The PDK used here is IHP SG13G2 with a modified .lib file: the timing, capacitance and power values were changed, while the .lef, .gds and wire RC files are unchanged. All results below are for the modified .lib, and differ from what the original PDK gives.

===== config.mk =====
export PLATFORM = ihp-sg13g2
export DESIGN_NAME = can_stuff_tx
export DESIGN_NICKNAME = d
export VERILOG_FILES = /design/src/rtl/can_pkg.sv /design/src/rtl/can_stuff_run.sv /design/src/rtl/can_stuff_tx.sv
export SDC_FILE = /design/constraint.sdc
export NUM_CORES = 1
export LEC_CHECK = 0
export BUFFER_PORTS_ARGS = -buffer_cell sg13g2_buf_2
export CAP_MARGIN = 20
export CELL_PAD_IN_SITES_DETAIL_PLACEMENT = 1
export CELL_PAD_IN_SITES_GLOBAL_PLACEMENT = 1
export CORE_AREA = 20 20 83 86
export CTS_BUF_LIST = sg13g2_buf_4 sg13g2_buf_8
export CTS_CLUSTER_DIAMETER = 60
export DETAILED_ROUTE_END_ITERATION = 16
export DIE_AREA = 0 0 103 106
export LIB_FILES = /design/modified/sg13g2_stdcell_typ_1p20V_25C.lib
export PLACE_DENSITY = 0.72
export SLEW_MARGIN = 25
export SYNTH_ARGS = -nofsm -noshare
export SYNTH_HDL_FRONTEND = slang
export SYNTH_HIERARCHICAL = 1
export SYNTH_SLANG_ARGS = --single-unit

===== constraint.sdc =====
create_clock -name clk -period 5 [get_ports clk]
set_input_delay 0.75 -clock clk [delete_from_list [all_inputs] [get_ports clk]]
set_output_delay 0.75 -clock clk [all_outputs]
set_load 0.02 [all_outputs]

===== src/rtl/can_pkg.sv =====
// Shared CAN line constants used by the stuffing transmitter
// and the receive-side destuffer.
package can_pkg;

    localparam logic CAN_RECESSIVE = 1'b1;
    localparam int   CAN_STUFF_LEN = 5;

endpackage


===== src/rtl/can_stuff_run.sv =====
// Run-length tracker for bit stuffing: counts identical bits
// and raises stuff_req once a run reaches STUFF_LEN.
module can_stuff_run
    import can_pkg::*;
#(
    parameter int STUFF_LEN = CAN_STUFF_LEN
) (
    input  logic clk,
    input  logic rst_n,
    input  logic bit_valid,
    input  logic bit_val,
    input  logic is_stuff,
    input  logic clear,
    output logic stuff_req,
    output logic stuff_val
);

    localparam logic [2:0] LEN = 3'(STUFF_LEN);

    logic [2:0] run_cnt;
    logic [2:0] run_nxt;
    logic       last_bit;
    logic       stuff_pend;

    always_comb begin
        run_nxt = 3'd1;
        if (bit_val == last_bit)
            run_nxt = (run_cnt == LEN) ? LEN : run_cnt + 3'd1;
    end

    // clear wins over a same-cycle bit so a frame start discards history
    always_ff @(posedge clk) begin
        if (rst_n || clear) begin
            run_cnt    <= 3'd0;
            last_bit   <= CAN_RECESSIVE;
            stuff_pend <= 1'b0;
        end else if (bit_valid) begin
            if (is_stuff) begin
                run_cnt    <= 3'd1;
                last_bit   <= bit_val;
                stuff_pend <= 1'b0;
            end else begin
                run_cnt    <= run_nxt;
                last_bit   <= bit_val;
                stuff_pend <= (run_nxt == LEN);
            end
        end
    end

    assign stuff_req = stuff_pend;
    assign stuff_val = ~last_bit;

endmodule


===== src/rtl/can_stuff_tx.sv =====
// MSB-first CAN serializer with bit stuffing; stuffing is built
// only when CAN_TX_STUFF_EN is defined, else a plain serializer.
module can_stuff_tx
    import can_pkg::*;
#(
    parameter int DATA_W    = 8,
    parameter int STUFF_LEN = CAN_STUFF_LEN
) (
    input  logic              clk,
    input  logic              rst_n,
    input  logic              load,
    input  logic [DATA_W-1:0] data_in,
    input  logic              frame_start,
    input  logic              bit_en,
    output logic              ready,
    output logic              dout,
    output logic              stuff_bit,
    output logic              busy
);

    localparam int CW = $clog2(DATA_W + 1);

    logic [DATA_W-1:0] sh;
    logic [CW-1:0]     bit_cnt;
    logic              stuff_pend;
    logic              accept;
    logic              emit_data;
    logic              emit_stuff;
    logic              nxt_bit;

    assign ready  = (bit_cnt == '0);
    assign accept = load && ready;

`ifdef CAN_TX_STUFF_EN
    logic stuff_val;
    logic stuff_q;
    logic emit_idle;

    assign emit_stuff = bit_en && stuff_pend;
    assign emit_data  = bit_en && !stuff_pend && !ready;
    assign emit_idle  = bit_en && !stuff_pend && ready;

    can_stuff_run #(
        .STUFF_LEN (STUFF_LEN)
    ) u_run (
        .clk       (clk),
        .rst_n     (rst_n),
        .bit_valid (emit_stuff || emit_data),
        .bit_val   (nxt_bit),
        .is_stuff  (stuff_pend),
        .clear     (emit_idle || (accept && frame_start)),
        .stuff_req (stuff_pend),
        .stuff_val (stuff_val)
    );

    always_comb begin
        nxt_bit = CAN_RECESSIVE;
        if (emit_stuff)
            nxt_bit = stuff_val;
        else if (emit_data)
            nxt_bit = sh[DATA_W-1];
    end

    always_ff @(posedge clk) begin
        if (rst_n)
            stuff_q <= 1'b0;
        else if (bit_en)
            stuff_q <= emit_stuff;
    end

    assign stuff_bit = stuff_q;
`else
    logic unused_cfg;

    assign stuff_pend = 1'b0;
    assign emit_stuff = 1'b0;
    assign emit_data  = bit_en && !ready;
    assign nxt_bit    = emit_data ? sh[DATA_W-1] : CAN_RECESSIVE;
    assign stuff_bit  = emit_stuff;
    assign unused_cfg = frame_start ^ (STUFF_LEN > 7);
`endif

    assign busy = !ready || stuff_pend;

    // a load can only coincide with a stuff or idle slot, never a data shift
    always_ff @(posedge clk) begin
        if (rst_n) begin
            dout    <= CAN_RECESSIVE;
            sh      <= '0;
            bit_cnt <= '0;
        end else begin
            if (bit_en)
                dout <= nxt_bit;
            if (emit_data) begin
                sh      <= sh << 1;
                bit_cnt <= bit_cnt - CW'(1);
            end
            if (accept) begin
                sh      <= data_in;
                bit_cnt <= CW'(DATA_W);
            end
        end
    end

endmodule


===== ihp-sg13g2_excerpts/config.mk =====
# Excerpt of ihp-sg13g2/config.mk
# A value set with ?= is a default, which the design's own settings replace.
export DONT_USE_CELLS += \
sg13g2_lgcp_1 \
sg13g2_sighold \
sg13g2_slgcp_1 \
sg13g2_dfrbp_2
export IO_PLACER_V ?= Metal2
export IO_PLACER_H ?= Metal3
export MIN_ROUTING_LAYER    ?= Metal2
export MAX_ROUTING_LAYER    ?= Metal5

===== ihp-sg13g2_excerpts/tech.lef =====
# Excerpt of ihp-sg13g2/lef/sg13g2_tech.lef
LAYER Metal2
  TYPE ROUTING ;
  DIRECTION VERTICAL ;
  PITCH 0.48 ;
  WIDTH 0.20 ;
END Metal2
LAYER Metal3
  TYPE ROUTING ;
  DIRECTION HORIZONTAL ;
  PITCH 0.42 ;
  WIDTH 0.20 ;
END Metal3
LAYER Metal4
  TYPE ROUTING ;
  DIRECTION VERTICAL ;
  PITCH 0.48 ;
  WIDTH 0.20 ;
END Metal4
LAYER Metal5
  TYPE ROUTING ;
  DIRECTION HORIZONTAL ;
  PITCH 0.42 ;
  WIDTH 0.20 ;
END Metal5
# Excerpt of ihp-sg13g2/lef/sg13g2_stdcell.lef
SITE CoreSite
  CLASS CORE ;
  SIZE 0.48 BY 3.78 ;
END CoreSite

===== ihp-sg13g2_excerpts/setRC.tcl =====
# Excerpt of ihp-sg13g2/setRC.tcl
# Resistance in kohm and capacitance in pF, per um of wire. Final timing uses extracted values instead.
set_layer_rc -layer Metal2 -resistance 2.53519E-03 -capacitance 1.69121E-04
set_layer_rc -layer Metal3 -resistance 1.54329E-03 -capacitance 1.82832E-04
set_layer_rc -layer Metal4 -resistance 6.31424E-04 -capacitance 1.66454E-04
set_layer_rc -layer Metal5 -resistance 6.84051E-04 -capacitance 8.57431E-05
set_wire_rc -signal -resistance 2.07259E-03 -capacitance 1.73072E-04
set_wire_rc -clock -resistance 2.48603E-03 -capacitance 1.44812E-04

===== ihp-sg13g2_excerpts/modified/cells.lib =====
/* modified .lib: these are not the original PDK's values */
/* Excerpt of the modified library that the flow read. Cells: for some kinds of gate, the type with
   the most total area after synthesis (run 1). It also covers part of the worst setup path after
   layout (run 1). Some of that path's arcs have their delay table, with only the index points near
   the path's slews and loads. The other tables are samples, cut to their first index points.
   Everything else is left out. */
/* /design/modified/sg13g2_stdcell_typ_1p20V_25C.lib (modified) */
library (sg13g2_stdcell_typ_1p20V_25C) {
  delay_model : table_lookup;
  capacitive_load_unit (1,pf);
  leakage_power_unit : "1pW";
  time_unit : "1ns";
  voltage_unit : "1V";
  input_threshold_pct_fall : 50;
  input_threshold_pct_rise : 50;
  nom_voltage : 1.2;
  output_threshold_pct_fall : 50;
  output_threshold_pct_rise : 50;
  slew_lower_threshold_pct_fall : 20;
  slew_lower_threshold_pct_rise : 20;
  slew_upper_threshold_pct_fall : 80;
  slew_upper_threshold_pct_rise : 80;
  power_lut_template (POWER_7x7ds1) {
    variable_1 : input_transition_time;
    variable_2 : total_output_net_capacitance;
  }
  lu_table_template (TIMING_DELAY_7x7ds1) {
    variable_1 : input_net_transition;
    variable_2 : total_output_net_capacitance;
  }
  power_lut_template (passive_POWER_7x1ds1) {
    variable_1 : input_transition_time;
  }
  cell (sg13g2_a21oi_1) {
    area : 9.072;
    cell_leakage_power : 98.4502;
    pin (Y) {
      direction : "output";
      function : "!((A1*A2)+B1)";
      timing () {
        related_pin : "A1";
        timing_sense : negative_unate;
        timing_type : combinational;
        cell_rise (TIMING_DELAY_7x7ds1) {
          index_1 ("0.0186, 0.0966, 0.174");
          index_2 ("0.001, 0.0234");
          values ( \
            "0.0548849, 0.209083", \
            "0.0849979, 0.24706", \
            "0.101482, 0.278989" \
          );
        }
      }
      internal_power () {
        related_pin : "B1";
        rise_power (POWER_7x7ds1) {
          index_1 ("0.0186, 0.0966, 0.174");
          index_2 ("0.001, 0.0234, 0.039");
          values ( \
            "0.00176382, 0.00211574, 0.00208328", \
            "0.00171707, 0.00192001, 0.00195778", \
            "0.00183819, 0.0018598, 0.0019066" \
          );
        }
      }
    }
    pin (A1) {
      direction : "input";
      capacitance : 0.00343587;
      rise_capacitance : 0.00340395;
      fall_capacitance : 0.00346779;
    }
    pin (A2) {
      direction : "input";
      capacitance : 0.00347642;
      rise_capacitance : 0.00352923;
      fall_capacitance : 0.0034236;
    }
    pin (B1) {
      direction : "input";
      capacitance : 0.00328125;
      rise_capacitance : 0.00336163;
      fall_capacitance : 0.00320088;
    }
  }
  cell (sg13g2_and2_1) {
    area : 9.072;
    cell_leakage_power : 52.2918;
    pin (X) {
      direction : "output";
      function : "(A*B)";
      timing () {
        related_pin : "A";
        timing_sense : positive_unate;
        timing_type : combinational;
        cell_rise (TIMING_DELAY_7x7ds1) {
          index_1 ("0.0186, 0.0966");
          index_2 ("0.001, 0.0234");
          values ( \
            "0.0888387, 0.18101", \
            "0.131973, 0.225448" \
          );
        }
      }
    }
    pin (A) {
      direction : "input";
      capacitance : 0.00236458;
      rise_capacitance : 0.00236626;
      fall_capacitance : 0.00236289;
    }
    pin (B) {
      direction : "input";
      capacitance : 0.00235859;
      rise_capacitance : 0.00240823;
      fall_capacitance : 0.00230895;
    }
  }
  cell (sg13g2_buf_1) {
    area : 7.2576;
    cell_leakage_power : 81.6346;
    pin (X) {
      direction : "output";
      function : "A";
    }
    pin (A) {
      direction : "input";
      capacitance : 0.00242183;
      rise_capacitance : 0.00245322;
      fall_capacitance : 0.00239043;
    }
  }
  cell (sg13g2_buf_2) {
    area : 9.072;
    pin (X) {
      direction : "output";
      function : "A";
      timing () {
        related_pin : "A";
        timing_sense : positive_unate;
        timing_type : combinational;
        cell_fall (TIMING_DELAY_7x7ds1) {
          index_1 ("0.0186, 0.0966, 0.174");
          index_2 ("0.001, 0.0468, 0.078");
          values ( \
            "0.0970658, 0.194883, 0.250753", \
            "0.154753, 0.254637, 0.310641", \
            "0.192679, 0.295592, 0.35184" \
          );
        }
      }
    }
    pin (A) {
      direction : "input";
      capacitance : 0.00280261;
      rise_capacitance : 0.00284941;
      fall_capacitance : 0.00275581;
    }
  }
  cell (sg13g2_dfrbpq_1) {
    area : 48.9888;
    cell_leakage_power : 357.361;
    pin (Q) {
      direction : "output";
      function : "IQ";
      timing () {
        related_pin : "CLK";
        timing_sense : non_unate;
        timing_type : rising_edge;
        cell_fall (TIMING_DELAY_7x7ds1) {
          index_1 ("0.0186, 0.0966");
          index_2 ("0.001, 0.0234");
          values ( \
            "0.23297, 0.315768", \
            "0.28976, 0.372748" \
          );
        }
      }
    }
    pin (CLK) {
      direction : "input";
      capacitance : 0.00249271;
      rise_capacitance : 0.00267242;
      fall_capacitance : 0.00228306;
      internal_power () {
        rise_power (passive_POWER_7x1ds1) {
          index_1 ("0.0186, 0.0966, 0.174");
          values ( \
            "0.0111573, 0.0107671, 0.0107938" \
          );
        }
      }
    }
    pin (D) {
      direction : "input";
      capacitance : 0.00127766;
      rise_capacitance : 0.00126858;
      fall_capacitance : 0.00128675;
    }
    pin (RESET_B) {
      direction : "input";
      capacitance : 0.00457799;
      rise_capacitance : 0.00458693;
      fall_capacitance : 0.00457054;
    }
    ff (IQ,IQN) {
      clear : "RESET_B'";
      clocked_on : "CLK";
      next_state : "D";
    }
  }
  cell (sg13g2_inv_2) {
    area : 7.2576;
    cell_leakage_power : 66.7567;
    pin (Y) {
      direction : "output";
      function : "!(A)";
      timing () {
        related_pin : "A";
        timing_sense : negative_unate;
        timing_type : combinational;
        cell_fall (TIMING_DELAY_7x7ds1) {
          index_1 ("0.0186, 0.0966, 0.174");
          index_2 ("0.001, 0.0468");
          values ( \
            "0.0242239, 0.100334", \
            "0.0479053, 0.164149", \
            "0.0601471, 0.211666" \
          );
        }
      }
    }
    pin (A) {
      direction : "input";
      capacitance : 0.00522089;
      rise_capacitance : 0.00531429;
      fall_capacitance : 0.00512748;
    }
  }
  cell (sg13g2_mux2_1) {
    area : 18.144;
    cell_leakage_power : 103.462;
    pin (X) {
      direction : "output";
      function : "(!S*A0)+(S*A1)";
      timing () {
        related_pin : "A0";
        timing_sense : positive_unate;
        timing_type : combinational;
        cell_rise (TIMING_DELAY_7x7ds1) {
          index_1 ("0.0186, 0.0966, 0.174");
          index_2 ("0.001, 0.0234, 0.039");
          values ( \
            "0.0839835, 0.159055, 0.206242", \
            "0.121735, 0.19716, 0.24445", \
            "0.147425, 0.2238, 0.271242" \
          );
        }
      }
    }
    pin (A0) {
      direction : "input";
      capacitance : 0.00314202;
      rise_capacitance : 0.00319;
      fall_capacitance : 0.00309403;
    }
    pin (A1) {
      direction : "input";
      capacitance : 0.00325961;
      rise_capacitance : 0.0033074;
      fall_capacitance : 0.00321182;
    }
    pin (S) {
      direction : "input";
      capacitance : 0.00570685;
      rise_capacitance : 0.00575915;
      fall_capacitance : 0.00565455;
    }
  }
  cell (sg13g2_nand2_1) {
    area : 7.2576;
    cell_leakage_power : 42.2477;
    pin (Y) {
      direction : "output";
      function : "!(A*B)";
      timing () {
        related_pin : "A";
        timing_sense : negative_unate;
        timing_type : combinational;
        cell_rise (TIMING_DELAY_7x7ds1) {
          index_1 ("0.0186, 0.0966, 0.174");
          index_2 ("0.001, 0.0234");
          values ( \
            "0.0238539, 0.0912033", \
            "0.0458909, 0.135989", \
            "0.0568883, 0.171473" \
          );
        }
      }
      internal_power () {
        related_pin : "B";
        rise_power (POWER_7x7ds1) {
          index_1 ("0.0186, 0.0966, 0.174");
          index_2 ("0.001, 0.0234");
          values ( \
            "0.00203324, 0.00218702", \
            "0.00187423, 0.00204513", \
            "0.00199549, 0.00198085" \
          );
        }
      }
    }
    pin (A) {
      direction : "input";
      capacitance : 0.00271277;
      rise_capacitance : 0.00275198;
      fall_capacitance : 0.00267357;
    }
    pin (B) {
      direction : "input";
      capacitance : 0.00279943;
      rise_capacitance : 0.00291027;
      fall_capacitance : 0.00268859;
    }
  }
  cell (sg13g2_nor2b_1) {
    area : 9.072;
    cell_leakage_power : 54.7084;
    pin (Y) {
      direction : "output";
      function : "!(A+!B_N)";
    }
    pin (A) {
      direction : "input";
      capacitance : 0.00339124;
      rise_capacitance : 0.00347696;
      fall_capacitance : 0.00330551;
    }
    pin (B_N) {
      direction : "input";
      capacitance : 0.00262848;
      rise_capacitance : 0.00266351;
      fall_capacitance : 0.00259346;
    }
  }
  cell (sg13g2_nor2b_2) {
    area : 12.7008;
    pin (Y) {
      direction : "output";
      function : "!(A+!B_N)";
      timing () {
        related_pin : "B_N";
        timing_sense : positive_unate;
        timing_type : combinational;
        cell_rise (TIMING_DELAY_7x7ds1) {
          index_1 ("0.0966, 0.174, 0.3294");
          index_2 ("0.001, 0.0468");
          values ( \
            "0.193529, 0.418531", \
            "0.235438, 0.461756", \
            "0.296967, 0.525939" \
          );
        }
      }
    }
    pin (A) {
      direction : "input";
      capacitance : 0.00657911;
      rise_capacitance : 0.00676046;
      fall_capacitance : 0.00639778;
    }
    pin (B_N) {
      direction : "input";
      capacitance : 0.00310935;
      rise_capacitance : 0.00316102;
      fall_capacitance : 0.00305767;
    }
  }
  cell (sg13g2_nor3_2) {
    area : 16.3296;
    pin (Y) {
      direction : "output";
      function : "!(A+B+C)";
      timing () {
        related_pin : "A";
        timing_sense : negative_unate;
        timing_type : combinational;
        cell_rise (TIMING_DELAY_7x7ds1) {
          index_1 ("0.0966, 0.174");
          index_2 ("0.001, 0.0468, 0.078");
          values ( \
            "0.157518, 0.501106, 0.729875", \
            "0.182226, 0.537189, 0.766025" \
          );
        }
      }
    }
    pin (A) {
      direction : "input";
      capacitance : 0.00668124;
      rise_capacitance : 0.00660494;
      fall_capacitance : 0.00675755;
    }
    pin (B) {
      direction : "input";
      capacitance : 0.00667209;
      rise_capacitance : 0.00667017;
      fall_capacitance : 0.00667399;
    }
    pin (C) {
      direction : "input";
      capacitance : 0.00646335;
      rise_capacitance : 0.00666205;
      fall_capacitance : 0.00626463;
    }
  }
  cell (sg13g2_o21ai_1) {
    area : 9.072;
    cell_leakage_power : 70.9184;
    pin (Y) {
      direction : "output";
      function : "!((A1+A2)*B1)";
      timing () {
        related_pin : "A1";
        timing_sense : negative_unate;
        timing_type : combinational;
        cell_rise (TIMING_DELAY_7x7ds1) {
          index_1 ("0.0186, 0.0966");
          index_2 ("0.001, 0.0234, 0.039");
          values ( \
            "0.120983, 0.404765, 0.599081", \
            "0.17258, 0.463418, 0.658246" \
          );
        }
      }
    }
    pin (A1) {
      direction : "input";
      capacitance : 0.00306811;
      rise_capacitance : 0.0031524;
      fall_capacitance : 0.00298382;
    }
    pin (A2) {
      direction : "input";
      capacitance : 0.00303995;
      rise_capacitance : 0.00321006;
      fall_capacitance : 0.00286983;
    }
    pin (B1) {
      direction : "input";
      capacitance : 0.00292076;
      rise_capacitance : 0.00300265;
      fall_capacitance : 0.00283887;
    }
  }
  cell (sg13g2_or2_1) {
    area : 9.072;
    cell_leakage_power : 65.4901;
    pin (X) {
      direction : "output";
      function : "(A+B)";
      timing () {
        related_pin : "A";
        timing_sense : positive_unate;
        timing_type : combinational;
        cell_rise (TIMING_DELAY_7x7ds1) {
          index_1 ("0.0186, 0.0966");
          index_2 ("0.001, 0.0234, 0.039");
          values ( \
            "0.0552394, 0.119894, 0.162459", \
            "0.0916598, 0.156827, 0.199444" \
          );
        }
      }
    }
    pin (A) {
      direction : "input";
      capacitance : 0.002765;
      rise_capacitance : 0.00275442;
      fall_capacitance : 0.00277557;
    }
    pin (B) {
      direction : "input";
      capacitance : 0.00257277;
      rise_capacitance : 0.00263084;
      fall_capacitance : 0.0025147;
    }
  }
  cell (sg13g2_tiehi) {
    area : 7.2576;
    cell_leakage_power : 34.8397;
    pin (L_HI) {
      direction : "output";
      function : "1";
    }
  }
}

Results with the modified .lib:
* Word-level counts from Yosys, hierarchy flattened
Cells that the tools add are included.
Storage, ports and cells: bits of input ports 13, register bits after elaboration 13, output and inout port bits 4
Operators by class: muxes and demuxes 5, add/subtract/negate cells 1, reductions and logical operators 6
Operators with widths (number):
- two-way mux 8 bit | 2
- two-way mux 4 bit | 2
- zero test 4 bit | 1
- subtractor 4 x 1 -> 4 bit (second input constant) | 1
- logical AND 1 bit | 2
- nonzero test 2 bit | 1
- OR reduction 2 bit | 1
- zero test 1 bit | 1
- two-way mux 1 bit | 1

* Depth between registers and ports, before layout
Gate-level depths: netlist (run 1).
depth after elaboration 5, mapped depth 7, mapped depth without buffers 6

* Worst setup path before layout (run 1)
Ideal clock, no wire load.
kind flip-flop to flip-flop, from register bit_cnt[1], to register sh[6], buffers on the path 0, cell stages (with the launch flop) 7, slack 3156 ps, arrival 1645 ps, library setup time 199 ps, data required time 4801 ps, cell sequence dfrbpq_1 -> nor3_2 -> nor2b_2 -> inv_2 -> a22oi_1 -> nor2b_1 -> nor4_1
Between the ends: cells in the longest elaborated chain, start to end 4
RTL lines:
- from (decl) | line can_stuff_tx.sv:24 | logic [CW-1:0] bit_cnt;
- from (signal assigned) | line can_stuff_tx.sv:96 | bit_cnt <= bit_cnt - CW'(1);
- from (signal assigned) | line can_stuff_tx.sv:100 | bit_cnt <= CW'(DATA_W);
- zero test 4 bit | line can_stuff_tx.sv:31 | assign ready = (bit_cnt == '0);
- named net ready | line can_stuff_tx.sv:15 | output logic ready,
- zero test 1 bit
- named net busy | line can_stuff_tx.sv:18 | output logic busy
- logical AND 1 bit | line can_stuff_tx.sv:77 | assign emit_data = bit_en && !ready;
- nonzero test 2 bit (no line)
- to (signal assigned) | line can_stuff_tx.sv:95 | sh <= sh << 1;
- to (signal assigned) | line can_stuff_tx.sv:99 | sh <= data_in;
- to (decl) | line can_stuff_tx.sv:23 | logic [DATA_W-1:0] sh;
The timed path passes the listed nets, and every way through them passes these cells. A chain may end at the register's enable or synchronous reset.

* Worst setup path after layout (run 1)
from register bit_cnt[1], to output busy
Between the ends: cells in the longest elaborated chain, start to end 2
RTL lines:
- zero test 4 bit | line can_stuff_tx.sv:31
- zero test 1 bit | line can_stuff_tx.sv:83 | assign busy = !ready || stuff_pend;
- to (decl) | line can_stuff_tx.sv:18
No other way between the ends.

* Use of the excerpt's cells after synthesis (run 1)
Instances and area:
- dfrbpq_1 | number 13, area of all instances 636.9 um^2
- a21oi_1 | number 10, area of all instances 90.7 um^2
- nand2_1 | number 10, area of all instances 72.6 um^2
- buf_1 | number 4, area of all instances 29.0 um^2
- nor2b_1 | number 3, area of all instances 27.2 um^2
- and2_1 | number 2, area of all instances 18.1 um^2
- mux2_1 | number 1, area of all instances 18.1 um^2
- nor3_2 | number 1, area of all instances 16.3 um^2
- nor2b_2 | number 1, area of all instances 12.7 um^2
- o21ai_1 | number 1, area of all instances 9.1 um^2
- or2_1 | number 1, area of all instances 9.1 um^2
- inv_2 | number 1, area of all instances 7.3 um^2
- tiehi | number 1, area of all instances 7.3 um^2
- types not in the excerpt (10) | number 19, area of all instances 190.2 um^2
- all cells | number 68, area of all instances 1144.6 um^2

* Worst setup path after layout (run 1), arc by arc
Loads are pin plus wire capacitance. Wire resistance can move a delay away from a plain table lookup.
Start of the path: kind flip-flop to output port, clock arrival at the launching flip-flop 0.2888 ns
Arcs:
- dfrbpq_1 | arc CLK -> Q, transitions rise -> fall, input wire delay 0.0000 ns, input transition 0.0738 ns, fanout 4, load capacitance 0.0185 pF, arc delay 0.3378 ns, arrival at the output 0.6266 ns
- nor3_2 | arc A -> Y, transitions fall -> rise, input wire delay 0.0002 ns, input transition 0.0973 ns, fanout 5, load capacitance 0.0232 pF, arc delay 0.3238 ns, arrival at the output 0.9506 ns
- nor2b_2 | arc B_N -> Y, transitions rise -> rise, input wire delay 0.0003 ns, input transition 0.2938 ns, fanout 2, load capacitance 0.0101 pF, arc delay 0.3282 ns, arrival at the output 1.2791 ns
- inv_2 | arc A -> Y, transitions rise -> fall, input wire delay 0.0000 ns, input transition 0.1172 ns, fanout 4, load capacitance 0.0164 pF, arc delay 0.0932 ns, arrival at the output 1.3723 ns
- buf_2 | arc A -> X, transitions fall -> fall, input wire delay 0.0002 ns, input transition 0.0658 ns, fanout 1, load capacitance 0.0224 pF, arc delay 0.1780 ns, arrival at the output 1.5504 ns
At the end point: arrival 1.5508 ns, data required time 4.2500 ns, slack 2.6992 ns

Results with the modified .lib:
==> flow_summary_export.csv, run 1 <==
group,metric,value,unit
clocking,clock-sinks,13,
place,gp_congestion,0.5047,
floorplan,die_h,106,um
clocking,root_buffer,"buf_4",
layout,diodes,0,
clocking,clock_latency,0.29,ns
route,routed-wl-metal4,21,um
route,num_vias,536,
global_route,grt-ovfl-total,0,
floorplan,fp.dieW,103,um
clocking,cts_made_buffers,3,
synth,synthTopCellsByCount,"dfrbpq_1, a21oi_1, nand2_1",
clocking,cts_tree,"done",
worst_setup_path,crit_buf_inv,2,
worst_setup_path,crit_path_top_delay_cell,"dfrbpq_1",
clocking,h-tree-depth,1,
sta,tightest_slew,0.3355,ns
outcome,status,"complete, no violations",
worst_setup_path,crit_start,"bit_cnt[1]",
clocking,cts_buffer_depth,2,
route,drt_iter0_markers,23,
layout,area_delta_synth_final,22.35,%
route,dr.pass1.iters,4,
layout,nets,111,
sta,drv_fanout,0,
worst_setup_path,cp_data_arrival_time,1.55,ns
synth,yosysTopAreaCell,"dfrbpq_1",
clocking,postCtsHoldBufs,0,
sta,finalCritPeriodShare,0.4601,
sta,max_freq,434.6,MHz
pwr,power_per_cell_area,180.2,mW/mm2
sta,skew,0.0006521,ns
synth,synth_cell_types,23,
route,routed_wl,2151,um
synth,synth_cells,68,
synth,yosys_warnings,3,
worst_setup_path,crit_path_start_kind,"flip-flop",
global_route,grt_max_degree,9,
floorplan,num_tap_cells,0,
pwr,vdd_drop_max,0.9835,mV
synth,syn_area_per_cell,16.84,um2
global_route,first_global_vias,588,
floorplan,die_area,0.01092,mm2
place,dp_slack,2.746,ns
worst_setup_path,crit_family,"simple AND/OR/NAND/NOR gates",
sta,max_slew_margin,0.8662,
sta,min_period,2.301,ns
place,dpl.hpwl,1730,um
clocking,clkSlewWorstSetupHoldPaths,0.07,ns
global_route,grt_use_total,0.02948,
global_route,antenna_found_initial,0,
place,dp_cells,93,
route,wl_metal3,1105,um
synth,synth_area,0.001145,mm2
sta,slew_violations,0,
clocking,post_cts_resized,0,
sta,grt_setup_unrepaired,"false",
hold_path,hp-class,"flip-flop to flip-flop",
synth,post-synth-top-area-fraction,0.5564,
route,antenna_left,0,
synth,ys_seq_area_frac,0.5564,
floorplan,io_pins,17,
route,wire_per_inst,22.18,um
sta,setup_ws,2.699,ns
floorplan,initial_core_util,0.3034,
synth,synth.area.top_cells,"dfrbpq_1, a21oi_1, a22oi_1, nand2_1, buf_1",
worst_setup_path,crit_type,"flip-flop to output pin",
route,drc,0,
route,vias_per_cell,5.526,
worst_setup_path,path_max_fanout,5,
global_route,grt_pass1_wl,3412,um
job,cap_violations,0,
sta,final_hold_viol_count,0,
clocking,cts_setup_buffers,0,
synth,ys_ff_latch,13,
worst_setup_path,cp_cell_sequence,"nor3_2 -> nor2b_2 -> inv_2 -> buf_2",
sta,setup_tns,0,ns
floorplan,core,0.003774,mm2
layout,fill_cells,274,
worst_setup_path,rr_startpoint,"bit_cnt[1]",
hold_path,hp-start,"sh[5]",
worst_setup_path,critPathRequiredTime,4.25,ns
synth,synthFlopType,"dfrbpq_1",
place,io_buffers,14,
layout,instances_no_fill,97,
synth,synth_most_common_cell,"dfrbpq_1",
worst_setup_path,cpPeakStageDelay,0.34,ns
sta,setup_viol,0,
pwr,p_leak,88.05,nW
floorplan,rows,16,
sta,hold_ws,0.4482,ns
worst_setup_path,cp-end-kind,"output pin",
layout,drive_gt1_frac,0.2062,
route,wl_metal2,1024,um
[flip-flops by register name (all words and copies together) (netlist names)]
| name | count |
|---|---|
| bit_cnt | 4 |
| dout | 1 |
| sh | 8 |
[per-stage QoR]
| step | power (mW) | util | area (um2) |
|---|---|---|---|
| floorplan | 0.1947 | - | 1232 |
| global placement | 0.2100 | 0.3582 | 1352 |
| detailed placement | 0.2110 | 0.3582 | 1352 |
| CTS | 0.2561 | 0.3712 | 1401 |
| global route | 0.2650 | 0.3712 | 1401 |
| finish | 0.2524 | 0.3712 | 1401 |
[final timing paths]
kind / cells after the start / to / slack, ns
max: 4 / busy / 2.70
min: 2 / sh[5] / 0.45
max reg2reg: 6 / sh[6] / 3.04
min reg2reg: 2 / sh[5] / 0.45
[power by group]
part	total [mW]	switching [mW]	internal (mW)
clock network	0.0456	0.0214	0.0242
registers	0.161	0.00483	0.157
logic	0.0453	0.0279	0.0174
[worst register-to-register path, stage by stage, from the launching register on]
cell and delay, ns:
dfrbpq_1 0.34, nor3_2 0.32, nor2b_2 0.33, inv_2 0.09, a22oi_1 0.30, nor2b_1 0.29, nor4_1 0.09
[logic make-up after synthesis]
kind of cell	share of synthesized area
buf+inv	0.03646
simple gates	0.2251
flops	0.5564
other cells	0.01268
compound gates	0.1535
mux	0.01585
[routing by layer]
layer	vias up	share of wire	track usage
Metal5	-	0	0
Metal4	0	0.0098	0
Metal3	6	0.51	0.05332
Metal2	236	0.48	0.06621
Metal1	294	-	-
[cell usage in the layout (no fill, tap or decap), types with 2 or more instances in the layout]
cell type and instances:
inv_1 2, nand3b_1 2, a22oi_1 7, a21oi_1 10, buf_1 3, buf_2 14, nor4_1 2, buf_4 3
nor2b_1 3, nand2_1 10, tiehi 13, and2_1 2, nor2_1 2, dfrbpq_1 13
[final cells by class]
| class | instances | area [um2] | share of cell area |
|---|---|---|---|
| multi-input cells | 47 | 451.8 | 0.3225 |
| tie cells | 14 | 101.6 | 0.07254 |
| clock inverters | 1 | 5.443 | 0.003886 |
| inverters | 2 | 12.70 | 0.009067 |
| repair buffers | 17 | 148.8 | 0.1062 |
| clock buffers | 3 | 43.55 | 0.03109 |
| flip-flops and latches | 13 | 636.9 | 0.4547 |
Note: power is estimated with default switching activity, not from simulation.
==> inputs of run 2 (changes only) <==
--- a/config.mk
+++ b/config.mk
@@ -15,7 +15,7 @@
 export DETAILED_ROUTE_END_ITERATION = 16
 export DIE_AREA = 0 0 103 106
 export LIB_FILES = /design/modified/sg13g2_stdcell_typ_1p20V_25C.lib
-export PLACE_DENSITY = 0.72
+export PLACE_DENSITY = 0.74
 export SLEW_MARGIN = 25
 export SYNTH_ARGS = -nofsm -noshare
 export SYNTH_HDL_FRONTEND = slang
==> constraint.sdc (replaced) <==
create_clock -name clk -period 2.1 [get_ports clk]
set_input_delay 0.315 -clock clk [delete_from_list [all_inputs] [get_ports clk]]
set_output_delay 0.315 -clock clk [all_outputs]
set_load 0.02 [all_outputs]
Results with the modified .lib:
==> flow_summary_export.csv, run 2 (synthesized netlist as in run 1, its figures left out) <==
group,metric,value,unit
outcome,status,"complete, no violations",
layout,multi_input_area,451.8,um2
sta,final_hold_viol_count,0,
clocking,clkSlewWorstSetupHoldPaths,0.07,ns
sta,max_freq,556.2,MHz
layout,nets,115,
layout,area_delta_synth_final,24.88,%
sta,slew_violations,0,
sta,grt_setup_unrepaired,"false",
clocking,root_buffer,"buf_4",
pwr,power.internal,0.4771,mW
clocking,cts_buffer_depth,2,
worst_setup_path,crit_path_top_delay_cell,"dfrbpq_1",
pwr,p_comb_frac,0.190,
floorplan,core,0.003774,mm2
worst_setup_path,crit_type,"flip-flop to flip-flop",
floorplan,io_pins,17,
global_route,grt-ovfl-total,0,
layout,top_regs,"sh (8), bit_cnt (4), dout (1)",
floorplan,num_tap_cells,0,
global_route,antenna_found_initial,0,
pwr,power_per_cell_area,425.2,mW/mm2
pwr,vdd_drop_max,1.606,mV
worst_setup_path,crit_family,"simple AND/OR/NAND/NOR gates",
sta,max_slew_margin,0.8986,
layout,mostFrequentLayoutCell,"buf_2",
clocking,h-tree-depth,1,
route,routed_wl,2128,um
global_route,first_global_vias,608,
pwr,p_leak,85.30,nW
global_route,grt_pass1_wl,3484,um
sta,tightest_slew,0.2542,ns
worst_setup_path,cp_cell_sequence,"nor3_2 -> nor2b_2 -> inv_2 -> a22oi_1 -> buf_1 -> nand2_1 -> a21oi_1",
layout,regMostFlops,"sh",
floorplan,rows,16,
sta,setup_tns,0,ns
floorplan,die_area,0.01092,mm2
worst_setup_path,path_max_fanout,5,
place,dpl.hpwl,1751,um
worst_setup_path,cpPeakStageDelay,0.34,ns
worst_setup_path,crit_buf_inv,2,
job,cap_violations,0,
pwr,power,0.6079,mW
route,antenna_left,0,
layout,seq_area,636.9,um2
clocking,post_cts_resized,0,
layout,fill_cells,288,
pwr,p_sw,0.1307,mW
clocking,cts_tree,"done",
sta,setup_viol,0,
layout,diodes,0,
sta,min_period,1.798,ns
place,gp_congestion,0.5047,
layout,fin_area,0.001430,mm2
pwr,seqPwrFrac,0.632,
place,io_buffers,14,
worst_setup_path,crit_path_start_kind,"flip-flop",
route,wire_per_inst,21.07,um
clocking,cts_made_buffers,3,
pwr,clkPwrFrac,0.178,
place,place_area,0.001381,mm2
floorplan,fp.dieW,103,um
route,num_vias,530,
route,dr.pass1.iters,4,
layout,largest_reg_flops,8,
sta,skew,0.002586,ns
layout,drive_gt1_frac,0.1980,
layout,final_cell_mix,"buf_2, dfrbpq_1, tiehi",
clocking,clock-sinks,13,
sta,drv_fanout,0,
floorplan,die_h,106,um
route,drc,0,
route,vias_per_cell,5.248,
global_route,grt_max_degree,9,
worst_setup_path,cp-end-kind,"flip-flop",
floorplan,initial_core_util,0.3034,
pwr,p_sw_frac,0.2151,
clocking,cts_setup_buffers,0,
clocking,postCtsHoldBufs,0,
route,drt_iter0_markers,9,
worst_setup_path,cp_data_arrival_time,1.90,ns
worst_setup_path,critPathRequiredTime,2.20,ns
sta,finalCritPeriodShare,0.8561,
hold_path,hp-class,"input port to flip-flop",
global_route,grt_use_total,0.02957,
clocking,clock_latency,0.29,ns
[run 2: cell count changes in the layout (fill, tap and decap cells not counted)]
cell / before / now
buf_1: 3 / 7
[run 2: worst reg2reg max path, stage by stage (launching register included)]
cell and delay [ns]:
dfrbpq_1 0.34, nor3_2 0.23, nor2b_2 0.28, inv_2 0.10, a22oi_1 0.24, buf_1 0.24, nand2_1 0.09, a21oi_1 0.09
[run 2: cell type report]
type                            instances  area share
Sequential cell                        13      0.4454
Clock inverter                          1    0.003807
Tie cell                               14     0.07107
Clock buffer                            3     0.03046
Inverter                                2    0.008883
Multi-Input combinational cell         47      0.3160
Timing Repair Buffer                   21      0.1244
[run 2: power by group through the flow]
stage	registers, mW	clock network [mW]	logic, mW
after floorplan	0.390	0	0.0731
after global placement	0.392	0	0.115
after detailed placement	0.392	0	0.117
after CTS	0.385	0.112	0.118
after global routing	0.387	0.118	0.131
final	0.385	0.108	0.115
[run 2: final timing paths]
kind	from	end	slack [ns]	depth (start not counted)
hold reg to reg	sh[7]	sh[7]	0.44	2
hold / removal	data_in[0]	sh[0]	0.27	3
setup / recovery	bit_cnt[1]	sh[4]	0.30	7
setup reg to reg	bit_cnt[1]	sh[4]	0.30	7
[run 2: per-stage QoR]
step | worst slack (ns) | utilization | instances | hold WS (ns)
after CTS | 0.2443 | 0.3788 | 101 | 0.2593
final | 0.3022 | 0.3788 | 101 | 0.2670
after global routing | 0.1244 | 0.3788 | 101 | 0.2750
after detailed placement | 0.2903 | 0.3659 | 97 | 0.4192
after global placement | 0.3195 | 0.3659 | 97 | 0.4138
after floorplan | 0.2560 | - | 80 | 0.3989
[run 2: per-layer routing]
metal | wire (um) | GRT usage | part of all wire
Metal2 | 1073 | 0.06713 | 0.50
Metal3 | 1043 | 0.05300 | 0.49
Metal4 | 11 | 0 | 0.0052
Metal5 | 0 | 0 | 0
==> inputs of run 3 (changes only) <==
--- a/config.mk
+++ b/config.mk
@@ -15,6 +15,7 @@
 export DETAILED_ROUTE_END_ITERATION = 16
 export DIE_AREA = 0 0 103 106
 export LIB_FILES = /design/modified/sg13g2_stdcell_typ_1p20V_25C.lib
+export MAX_ROUTING_LAYER = Metal4
 export PLACE_DENSITY = 0.74
 export SLEW_MARGIN = 25
 export SYNTH_ARGS = -nofsm -noshare
Results with the modified .lib:
==> flow_summary_export.csv, run 3 (synthesized netlist as in run 1, its figures left out) <==
group,metric,value,unit
place,io_buffers,14,
global_route,first_global_vias,613,
worst_setup_path,critPathRequiredTime,2.20,ns
floorplan,fp.dieW,103,um
floorplan,die_area,0.01092,mm2
clocking,postCtsHoldBufs,0,
worst_setup_path,cp_cell_sequence,"nor3_2 -> nor2b_2 -> inv_2 -> a22oi_1 -> buf_1 -> nand2_1 -> a21oi_1",
layout,area_delta_synth_final,24.88,%
worst_setup_path,path_max_fanout,5,
global_route,grt_max_degree,9,
global_route,grt-ovfl-total,0,
layout,final_cell_mix,"buf_2, dfrbpq_1, tiehi",
clocking,root_buffer,"buf_4",
sta,setup_viol,0,
clocking,post_cts_resized,0,
route,wire_per_inst,21.13,um
layout,mostFrequentLayoutCell,"buf_2",
route,routed_wl,2134,um
worst_setup_path,crit_type,"flip-flop to flip-flop",
layout,diodes,0,
outcome,status,"complete, no violations",
sta,setup_tns,0,ns
layout,drive_gt1_frac,0.1980,
worst_setup_path,crit_family,"simple AND/OR/NAND/NOR gates",
global_route,antenna_found_initial,0,
sta,tightest_slew,0.2532,ns
clocking,h-tree-depth,1,
floorplan,die_h,106,um
job,cap_violations,0,
worst_setup_path,crit_path_start_kind,"flip-flop",
pwr,vdd_drop_max,1.606,mV
place,gp_congestion,0.6249,
sta,max_freq,551.8,MHz
place,place_area,0.001381,mm2
route,top_layer,"Metal4",
floorplan,initial_core_util,0.3034,
route,dr.pass1.iters,3,
layout,top_regs,"sh (8), bit_cnt (4), dout (1)",
clocking,clock_latency,0.29,ns
worst_setup_path,cp-end-kind,"flip-flop",
sta,grt_setup_unrepaired,"false",
route,wl_metal3,1037,um
sta,setup_ws,0.2878,ns
layout,nets,115,
route,vias_per_cell,5.297,
pwr,p_leak,85.30,nW
clocking,clock-sinks,13,
sta,drv_fanout,0,
worst_setup_path,cpPeakStageDelay,0.35,ns
floorplan,io_pins,17,
route,drt_iter0_markers,14,
worst_setup_path,r2r_slack,0.29,ns
layout,fin_area,0.001430,mm2
hold_path,hp-class,"input port to flip-flop",
worst_setup_path,crit_path_top_delay_cell,"dfrbpq_1",
clocking,cts_setup_buffers,0,
floorplan,num_tap_cells,0,
route,wl_metal2,1081,um
global_route,grt_pass1_wl,3513,um
layout,regMostFlops,"sh",
sta,final_hold_viol_count,0,
clocking,clkSlewWorstSetupHoldPaths,0.07,ns
floorplan,rows,16,
clocking,cts_buffer_depth,2,
place,dpl.hpwl,1751,um
clocking,cts_made_buffers,3,
layout,fill_cells,288,
sta,finalCritPeriodShare,0.8629,
pwr,power_per_cell_area,425.3,mW/mm2
layout,largest_reg_flops,8,
sta,min_period,1.812,ns
clocking,cts_tree,"done",
route,routed-wl-metal4,16,um
worst_setup_path,cp_data_arrival_time,1.91,ns
floorplan,core,0.003774,mm2
route,num_vias,535,
sta,max_slew_margin,0.8990,
sta,hold_ws,0.2662,ns
sta,slew_violations,0,
route,drc,0,
route,antenna_left,0,
place,dp_slack,0.2903,ns
global_route,grt_use_total,0.04210,
sta,skew,0.002970,ns
worst_setup_path,crit_buf_inv,2,
==> run 3: cell counts in the layout (fill, tap and decap cells not counted) <==
Identical to the previous run, type by type.
==> run 3: tightest hold or removal path, cell delays in order <==
cell,delay [ns]
buf_2,0.09
nand2_1,0.04
a21oi_1,0.06
==> run 3: final cells by class <==
cell class / count / area (um2) / share of cell area
clock buffers: 3 / 43.55 / 0.03046
clock inverters: 1 / 5.443 / 0.003807
inverters: 2 / 12.70 / 0.008883
multi-input cells: 47 / 451.8 / 0.3160
flip-flops and latches: 13 / 636.9 / 0.4454
tie cells: 14 / 101.6 / 0.07107
repair buffers: 21 / 177.8 / 0.1244
==> run 3: routing by layer <==
metal	up-vias	global-route usage
Metal4	0	0
Metal3	6	0.05267
Metal2	232	0.06943
Metal5	-	-
Metal1	297	-
==> run 3: power breakdown <==
group | total [mW] | internal (mW) | switching [mW]
Clock | 0.108 | 0.0576 | 0.0502
Combinational | 0.115 | 0.0465 | 0.0689
Sequential | 0.385 | 0.373 | 0.0117
==> run 3: path summary, 6_finish.rpt <==
path	cells past startpoint	end	start
max	7	sh[4]	bit_cnt[1]
min	3	sh[0]	data_in[0]
max reg2reg	7	sh[4]	bit_cnt[1]
min reg2reg	2	sh[7]	sh[7]
==> run 3: metrics by stage <==
step                        util  instances  total power [mW]
final                     0.3788        101            0.6081
after global routing      0.3788        101            0.6362
after CTS                 0.3788        101            0.6145
after detailed placement  0.3659         97            0.5096
after global placement    0.3659         97            0.5065
after floorplan                -         80            0.4635
